<file path="config.mk">
export PLATFORM = asap7
export DESIGN_NAME = abc_step_check
export DESIGN_NICKNAME = d
export VERILOG_FILES = /design/src/rtl/abc_pkg.sv /design/src/rtl/abc_step_check.sv
export SDC_FILE = /design/constraint.sdc
export NUM_CORES = 1
export LEC_CHECK = 0
export ABC_AREA = 1
export BUFFER_PORTS_ARGS = -buffer_cell BUFx2_ASAP7_75t_R
export CORE_AREA = 0.8 0.8 4.9 5.1
export CORNER = TC
export DETAILED_ROUTE_END_ITERATION = 16
export DIE_AREA = 0 0 5.7 5.9
export PLACE_DENSITY = 0.32
export REMOVE_ABC_BUFFERS = 1
export SYNTH_ARGS = -nofsm -noshare
export SYNTH_HDL_FRONTEND = slang
export SYNTH_SLANG_ARGS = --single-unit
</file>
<file path="constraint.sdc">
# times in ps, capacitances in fF
create_clock -name vclk -period 80
set_input_delay 8 -clock vclk [all_inputs]
set_output_delay 8 -clock vclk [all_outputs]
set_load 2 [all_outputs]
</file>
<file path="src/rtl/abc_pkg.sv">
// Shared types for the a/b/c sequence checker: state and error encodings.
package abc_pkg;

  localparam int W_DEF = 3;

  typedef enum logic [2:0] {
    S_IDLE = 3'd0,
    S_A    = 3'd1,
    S_B    = 3'd2,
    S_C    = 3'd3,
    S_DONE = 3'd4,
    S_ERR  = 3'd5
  } state_t;

  typedef enum logic [2:0] {
    NONE         = 3'd0,
    INIT_NONZERO = 3'd1,
    BAD_STEP     = 3'd2,
    IDLE_MOVED   = 3'd3,
    OVERRUN      = 3'd4
  } err_t;

endpackage

</file>
<file path="src/rtl/abc_step_check.sv">
// Per-counter step classifier: a legal +1 step when active, any change when idle.
module abc_step_check #(
  parameter int W = abc_pkg::W_DEF
) (
  input  logic [W-1:0] cur,
  input  logic [W-1:0] prev,
  input  logic         active,
  output logic         ok_step,
  output logic         moved
);

  logic [W-1:0] prev_inc;

  // Increment wraps modulo 2**W by construction of the W-bit result.
  assign prev_inc = prev + W'(1);
  assign ok_step  = active && (cur == prev_inc);
  assign moved    = !active && (cur != prev);

endmodule

</file>
# Yosys cells after proc, flatten, opt, wreduce, memory -nomap -nowiden
# Cells that the tools add are included.
[classes]
add_sub_neg = 1
eq_ne = 2
reduce_logical = 3
[ops]
columns = ["op", "n"]
rows = [
  ["$add 3x1->3 const B", 1],
  ["$eq 3x3->1", 1],
  ["$ne 3x3->1", 1],
  ["$logic_and 1x1->1", 2],
  ["$logic_not 1->1", 1],
]
[word_totals]
reg_bits = 0
in_bits = 7
output_inout_bits = 2
word_cells = 6

# Depth between registers and ports, before layout
# Gate-level depths: netlist of the first run.
[logic_depth]
depth_word = 3
depth_mapped = 5

# Least setup slack after synthesis of the first run
# No wires, ideal clock.
[synth_path]
path_kind = "input to output"
start = "in prev[1]"
end = "out ok_step"
arrival_time_ps = 82.7
required_ps = 72.0
setup_slack_ps = -10.7
cell_stages = 4
n_path_buf = 0
cell_sequence = "XOR2x1 -> AND2x4 -> NOR2x2 -> NOR2x2"
[synth_between]
elab_chain_len = 3
[synth_rtl]
columns = ["element", "line", "rtl"]
rows = [
  ["start: declaration", "abc_step_check.sv:6", "input logic [W-1:0] prev,"],
  ["$add 3x1->3", "abc_step_check.sv:15", "assign prev_inc = prev + W'(1);"],
  ["$eq 3x3->1", "abc_step_check.sv:16", "assign ok_step = active && (cur == prev_inc);"],
  ["$logic_and 1x1->1", "abc_step_check.sv:16", ""],
  ["end: declaration", "abc_step_check.sv:8", "output logic ok_step,"],
]
# Every way passes these cells.

# Final worst setup path of the first run
[layout_path]
start = "in cur[2]"
end = "out ok_step"
[layout_between]
elab_chain_len = 2
[layout_rtl]
columns = ["element", "line", "rtl"]
rows = [
  ["start: declaration", "abc_step_check.sv:5", "input logic [W-1:0] cur,"],
  ["$eq 3x3->1", "abc_step_check.sv:16", ""],
  ["$logic_and 1x1->1", "abc_step_check.sv:16", ""],
]
# Every way passes these cells.

==> results.sh, run 1 <==
export IMPL_drive_above_1_share=0.6897
export IMPL_grt_max_degree=4
export IMPL_maxUsedRoutingLayer="M5"
export IMPL_vias=168
export IMPL_clock_buffers=0
export IMPL_die_w_um=5.700
export IMPL_arrival_ps=116
export IMPL_avgSynthCellArea_um2=0.1051
export IMPL_yosys_warnings=1
export IMPL_start_util=0.1218
export IMPL_hp_class="primary input to output pin"
export IMPL_period_share=1.551
export IMPL_timing_final_hold_violations=0
export IMPL_path_max_fanout=2
export IMPL_num_antenna_cells=0
export IMPL_post_drt_via_cell_ratio=2.847
export IMPL_drv_slew=0
export IMPL_dp_cells=59
export IMPL_final_setup_viol_count=2
export IMPL_pin_count=9
export IMPL_grt_setup_unrepaired="yes"
export IMPL_slew_headroom=0.8903
export IMPL_syn_instance_count=19
export IMPL_grt_pass1_vias=198
export IMPL_peakVddDrop_mv=1.461
export IMPL_outcome="finished with violations"
export IMPL_drc=0
export IMPL_dr_pass1_iters=1
export IMPL_wl_per_cell_um=0.5763
export IMPL_yosysTopAreaCell="NOR2x2"
export IMPL_fin_crit_ps=124.1
export IMPL_ys_seq_area_frac=0
export IMPL_postPlaceCellArea_um2=3.616
export IMPL_tightest_slew_ps=35.10
export IMPL_ys_types=10
export IMPL_dieArea_um2=33.63
export IMPL_cp_required_ps=72
export IMPL_grt_usage=0.01376
export IMPL_drtIter0Drc=0
export IMPL_fin_total_pwr_mw=0.05115
export IMPL_crit_path_start="cur[2]"
export IMPL_synthTopCellsByArea="NOR2x2 (15%), NAND2x1 (13%), NOR2x1 (13%), AOI21x1 (12%), AND2x2 (8.8%)"
export IMPL_ctsHoldBuffers=0
export IMPL_yosys_top_cells_count="INVx1 (3), NAND2x1 (3), NOR2x1 (3)"
export IMPL_routed_wl_m3_um=19
export IMPL_violations="negative setup slack"
export IMPL_core_area_um2=16.40
export IMPL_hold_start="active"
export IMPL_leakage_nw=3.774
export IMPL_grt_pass1_wl_um=62
export IMPL_design_seq_count=0
export IMPL_final_core_util=0.2711
export IMPL_post_dp_hpwl_um=34.90
export IMPL_criticalPathCategory="primary input to output pin"
export IMPL_rows=15
export IMPL_yosysTopAreaCellShare=0.1460
export IMPL_fp_dieH_um=5.900
export IMPL_totalWireLength_um=34
export IMPL_m4WireLength_um=1
export IMPL_area_delta_synth_final_pct=122.7
export IMPL_register_area_um2=0
export IMPL_syn_cell_area_um2=1.997
export IMPL_portBuffers=9
export IMPL_nets=38
export IMPL_maxCapViolations=0
export IMPL_routabilityCongestion=0.4583
export IMPL_fmaxAchievable_mhz=8061
export IMPL_start_kind="primary input"
export IMPL_drtAntennaViolNets=0
export IMPL_wl_m2_um=5
export IMPL_powerDensity_nw_per_um2=11500
export IMPL_fin_area_um2=4.447
export IMPL_crit_path_end_kind="output pin"
export IMPL_fin_tns_setup_ps=-79.04
export IMPL_overflow=0
export IMPL_setup_ws_ps=-44.06
export IMPL_final_instance_count_excl_fill=59
[cell families after synthesis]
logic type             Yosys count  synth area share
buffers and inverters            3           0.06569
XOR/XNOR                         3            0.2482
AND/OR/NAND/NOR                 11            0.5693
AO/OA/AOI/OAI                    2            0.1168
[layout by cell type (no fill, tap or decap), drive strengths merged]
| master | count |
|---|---|
| BUF | 10 |
| NOR2 | 5 |
| NAND2 | 3 |
| INV | 3 |
| AND2 | 3 |
| AOI21 | 2 |
| XOR2 | 2 |
| XNOR2 | 1 |
[where the power goes]
group	internal (mW)	leakage [nW]	switching (mW)	total [mW]
logic	0.0310	3.77	0.0201	0.0511
clock network	0	0	0	0
registers	0	0	0	0
total	0.0310	3.77	0.0201	0.0511
[layer usage]
layer,vias up,track usage
M5,0,0.01445
M7,-,0
M3,9,0.03550
M4,8,0.003695
M6,0,0
M1,74,-
M2,77,0.01393
[stage by stage]
stage | hold WS (ps) | worst slack, ps
final | 70.70 | -44.06
after global routing | 73.44 | -47.82
after CTS | 71.48 | -45.47
after detailed placement | 73.30 | -52.33
after global placement | 73.20 | -52.06
after floorplan | 24.00 | -10.74
[cell type report]
cell class / instances / area [um^2]
Timing Repair Buffer: 10 / 1.429
Tap cell: 30 / 0.8748
Multi-Input combinational cell: 16 / 1.983
Fill cell: 82 / 11.96
Inverter: 3 / 0.1604
[final timing paths]
| kind | slack [ps] | to | cells past startpoint |
|---|---|---|---|
| worst min-delay path | 71 | moved | 4 |
| worst max-delay path | -44 | ok_step | 6 |
[critical path, cell delays in order]
cell	delay [ps]
BUFx12f	13
XOR2x2	32
AOI21x1	11
NAND2x1	18
NOR2x2	13
BUFx3	20
[what timing repair did]
| action | in CTS | in global routing |
|---|---|---|
| gates resized for setup | 20 | 2 |
| pin swaps | 8 | 1 |
| setup buffers | 0 | 0 |
| endpoints found under the setup margin | 2 | 2 |
| gates cloned | 0 | 0 |
| hold endpoints to repair | 0 | 0 |
Note: power is estimated with default switching activity, not from simulation.
==> inputs of run 2 (changes only) <==
==> constraint.sdc (replaced) <==
# times in ps, capacitances in fF
create_clock -name vclk -period 100
set_input_delay 10 -clock vclk [all_inputs]
set_output_delay 10 -clock vclk [all_outputs]
set_load 2 [all_outputs]
==> results.sh, run 2 (same netlist as run 1, synthesis figures left out) <==
export IMPL_violations="negative setup slack"
export IMPL_vias=162
export IMPL_dieArea_um2=33.63
export IMPL_start_util=0.1218
export IMPL_final_instance_count_excl_fill=59
export IMPL_path_max_fanout=3
export IMPL_peakVddDrop_mv=1.295
export IMPL_drtAntennaViolNets=0
export IMPL_grt_setup_unrepaired="yes"
export IMPL_post_drt_via_cell_ratio=2.746
export IMPL_dp_cells=59
export IMPL_slew_headroom=0.8876
export IMPL_tightest_slew_ps=35.96
export IMPL_routed_wl_m3_um=19
export IMPL_path_cells="BUFx12f, XOR2x1, AND2x4, NOR2x2, NOR2x2, BUFx6f"
export IMPL_final_core_util=0.2747
export IMPL_post_dp_hpwl_um=33.80
export IMPL_drtIter0Drc=0
export IMPL_postCtsSetupRepairBufs=0
export IMPL_die_w_um=5.700
export IMPL_rows=15
export IMPL_fp_dieH_um=5.900
export IMPL_powerDensity_nw_per_um2=9208
export IMPL_fin_crit_ps=128.6
export IMPL_core_area_um2=16.40
export IMPL_max_stage_delay_ps=29
export IMPL_wl_per_cell_um=0.5763
export IMPL_cp_top_family="simple AND/OR/NAND/NOR gates"
export IMPL_num_antenna_cells=0
export IMPL_mostFrequentLayoutCells="NAND2x1 (3), NOR2x2 (3), BUFx12f (3), BUFx3 (3)"
export IMPL_criticalPathCategory="primary input to output pin"
export IMPL_design_seq_count=0
export IMPL_fin_total_pwr_mw=0.04148
export IMPL_wl_m2_um=7
export IMPL_clock_buffers=0
export IMPL_setup_ws_ps=-28.59
export IMPL_arrival_ps=119
export IMPL_area_delta_synth_final_pct=125.6
export IMPL_leakage_nw=3.954
export IMPL_maxCapViolations=0
export IMPL_nets=38
export IMPL_drc=0
export IMPL_grt_pass1_vias=213
export IMPL_dr_pass1_iters=1
export IMPL_period_share=1.286
export IMPL_timing_final_hold_violations=0
export IMPL_cpMostUsedCell="NOR2x2"
export IMPL_crit_path_end_kind="output pin"
export IMPL_grt_usage=0.01442
export IMPL_overflow=0
export IMPL_portBuffers=9
export IMPL_grt_pass1_wl_um=67
export IMPL_m4WireLength_um=1
export IMPL_worst_path_buf_inv=2
export IMPL_final_setup_viol_count=2
export IMPL_postPlaceCellArea_um2=3.616
export IMPL_hp_class="primary input to output pin"
export IMPL_drv_slew=0
export IMPL_fin_tns_setup_ps=-47.98
export IMPL_fin_area_um2=4.505
export IMPL_fmaxAchievable_mhz=7777
export IMPL_grt_max_degree=4
export IMPL_routabilityCongestion=0.4583
export IMPL_cp_required_ps=90
export IMPL_pin_count=9
export IMPL_start_kind="primary input"
export IMPL_totalWireLength_um=34
export IMPL_register_area_um2=0
export IMPL_crit_slowest_cell="XOR2x1"
export IMPL_drive_above_1_share=0.6897
export IMPL_outcome="finished with violations"
## run 2: timing repair
item / CTS / global route
cloned: 0 / 0
endpoints found under the setup margin: 2 / 2
pin swaps: 9 / 3
resized for setup: 21 / 2
hold buffers: 0 / 0
## run 2: final timing paths
path | from | endpoint | slack, ps | cells past startpoint
worst max-delay path | prev[1] | ok_step | -29 | 6
worst min-delay path | active | moved | 76 | 4
## run 2: where the power goes
part	internal [mW]	switching, mW	total [mW]
logic	0.0252	0.0163	0.0415
clock network	0	0	0
registers	0	0	0
## run 2: routing by layer
metal | GRT usage | part of all wire
M7 | 0 | 0
M4 | 0.002463 | 0.029
M3 | 0.03649 | 0.56
M6 | 0 | 0
M5 | 0.009198 | 0.15
M2 | 0.02144 | 0.21
## run 2: per-stage QoR
stage | hold WS [ps] | setup WS [ps]
2_1_floorplan | 28.00 | 5.265
3_3_place_gp | 77.20 | -36.12
3_5_place_dp | 77.83 | -37.02
4_1_cts | 75.88 | -29.75
5_1_grt | 78.45 | -31.49
6_report | 75.56 | -28.59
## run 2: layout make-up
class | count | area, um^2
fillers | 87 | 11.90
inverters | 3 | 0.1604
multi-input cells | 16 | 1.983
well taps | 30 | 0.8748
repair buffers | 10 | 1.487
## run 2: worst min-delay path: cells and delay by family
kind            cells  cell delay, ps
compound gates      1               7
buf+inv             3              48
==> inputs of run 3 (changes only) <==
--- a/config.mk
+++ b/config.mk
@@ -11,7 +11,7 @@
 export CORNER = TC
 export DETAILED_ROUTE_END_ITERATION = 16
 export DIE_AREA = 0 0 5.7 5.9
-export PLACE_DENSITY = 0.32
+export PLACE_DENSITY = 0.31
 export REMOVE_ABC_BUFFERS = 1
 export SYNTH_ARGS = -nofsm -noshare
 export SYNTH_HDL_FRONTEND = slang
==> constraint.sdc (replaced) <==
# times in ps, capacitances in fF
create_clock -name vclk -period 140
set_input_delay 14 -clock vclk [all_inputs]
set_output_delay 14 -clock vclk [all_outputs]
set_load 2 [all_outputs]
==> results.sh, run 3 (same netlist as run 1, synthesis figures left out) <==
export IMPL_area_delta_synth_final_pct=115.4
export IMPL_routed_wl_m3_um=20
export IMPL_grt_busiest_layer="M3"
export IMPL_grt_setup_unrepaired="yes"
export IMPL_cpMostUsedCell="NOR2x2"
export IMPL_criticalPathCategory="primary input to output pin"
export IMPL_grt_pass1_vias=196
export IMPL_maxCapViolations=0
export IMPL_peakVddDrop_mv=0.8709
export IMPL_powerDensity_nw_per_um2=6489
export IMPL_grt_use_m4=0.001232
export IMPL_path_cells="BUFx12f, XOR2x1, AND2x4, NOR2x2, NOR2x2, BUFx6f"
export IMPL_overflow=0
export IMPL_pin_count=9
export IMPL_use_m3=0.03452
export IMPL_drtIter0Drc=1
export IMPL_drive_above_1_share=0.7143
export IMPL_fmaxAchievable_mhz=7257
export IMPL_cp_required_ps=126
export IMPL_fin_crit_ps=137.8
export IMPL_grt_pass1_wl_um=62
export IMPL_final_core_util=0.2622
export IMPL_start_util=0.1218
export IMPL_path_max_fanout=3
export IMPL_crit_slowest_cell="XOR2x1"
export IMPL_rows=15
export IMPL_crit_path_end_kind="output pin"
export IMPL_start_kind="primary input"
export IMPL_timing_final_hold_violations=0
export IMPL_grt_max_degree=4
export IMPL_totalWireLength_um=34
export IMPL_drtAntennaViolNets=0
export IMPL_fill_cells=84
export IMPL_dieArea_um2=33.63
export IMPL_multi_input_area_um2=2.041
export IMPL_wl_m2_um=8
export IMPL_m4WireLength_um=0
export IMPL_fin_total_pwr_mw=0.02791
export IMPL_slew_headroom=0.8872
export IMPL_post_dp_hpwl_um=35.10
export IMPL_arrival_ps=124
export IMPL_max_stage_delay_ps=29
export IMPL_die_w_um=5.700
export IMPL_wl_per_cell_um=0.5862
export IMPL_dr_pass1_iters=2
export IMPL_core_area_um2=16.40
export IMPL_design_seq_count=0
export IMPL_postCtsSetupRepairBufs=0
export IMPL_clock_buffers=0
export IMPL_portBuffers=9
export IMPL_fp_dieH_um=5.900
export IMPL_hp_class="primary input to output pin"
export IMPL_register_area_um2=0
export IMPL_drc=0
export IMPL_tightest_slew_ps=36.10
export IMPL_period_share=0.9843
export IMPL_leakage_nw=3.559
export IMPL_vias=171
export IMPL_mostFrequentLayoutCells="NOR2x2 (3), BUFx2 (3)"
export IMPL_drv_slew=0
export IMPL_outcome="completed"
export IMPL_routabilityCongestion=0.4583
export IMPL_grt_usage=0.01333
export IMPL_num_antenna_cells=0
export IMPL_post_drt_via_cell_ratio=2.948
export IMPL_ctsHoldBuffers=0
export IMPL_final_setup_viol_count=0
export IMPL_nets=37
export IMPL_grtUsagem2=0.02039
run 3: worst max-delay path: cells and delay by family:
| family | cells | cell delay (ps) |
|---|---|---|
| simple gates | 3 | 49 |
| buf+inv | 2 | 30 |
| xor+xnor | 1 | 29 |
run 3: path summary, 6_finish.rpt:
path                  startpoint      end  slack, ps  depth (start not counted)
worst max-delay path      cur[1]  ok_step          2                          6
worst min-delay path      active    moved         71                          3
run 3: layout make-up:
| type | instances | share of cell area |
|---|---|---|
| inverter | 3 | 0.04068 |
| timing repair buffer | 9 | 0.2814 |
| tap | 30 | 0.2034 |
| multi-input combinational | 16 | 0.4746 |
run 3: repair_timing:
item	CTS	global route
cloned	0	0
setup endpoints to repair	1	1
gates resized for setup	13	8
pin swaps	8	6
run 3: per-stage QoR:
| stage | worst slack (ps) | cells | TNS [ps] | hold WS [ps] | area [um^2] |
|---|---|---|---|---|---|
| after CTS | 0.05213 | 58 | 0 | 71.54 | 3.835 |
| final | 2.195 | 58 | 0 | 71.35 | 4.301 |
| after floorplan | 37.26 | 19 | 0 | 36.00 | 1.997 |
| after global routing | -1.685 | 58 | -1.685 | 73.33 | 4.301 |
| after global placement | -4.053 | 58 | -4.053 | 71.60 | 3.528 |
| after detailed placement | -4.612 | 58 | -4.612 | 71.53 | 3.528 |
run 3: report_power, final:
group	switching [mW]	internal [mW]	total [mW]
clock	0	0	0
combinational	0.0120	0.0159	0.0279
sequential	0	0	0
run 3: routing by layer:
layer	part of all wire	vias up
M4	0	7
M3	0.59	9
M7	0	-
M2	0.24	83
M6	0	0
M1	-	72
M5	0.15	0
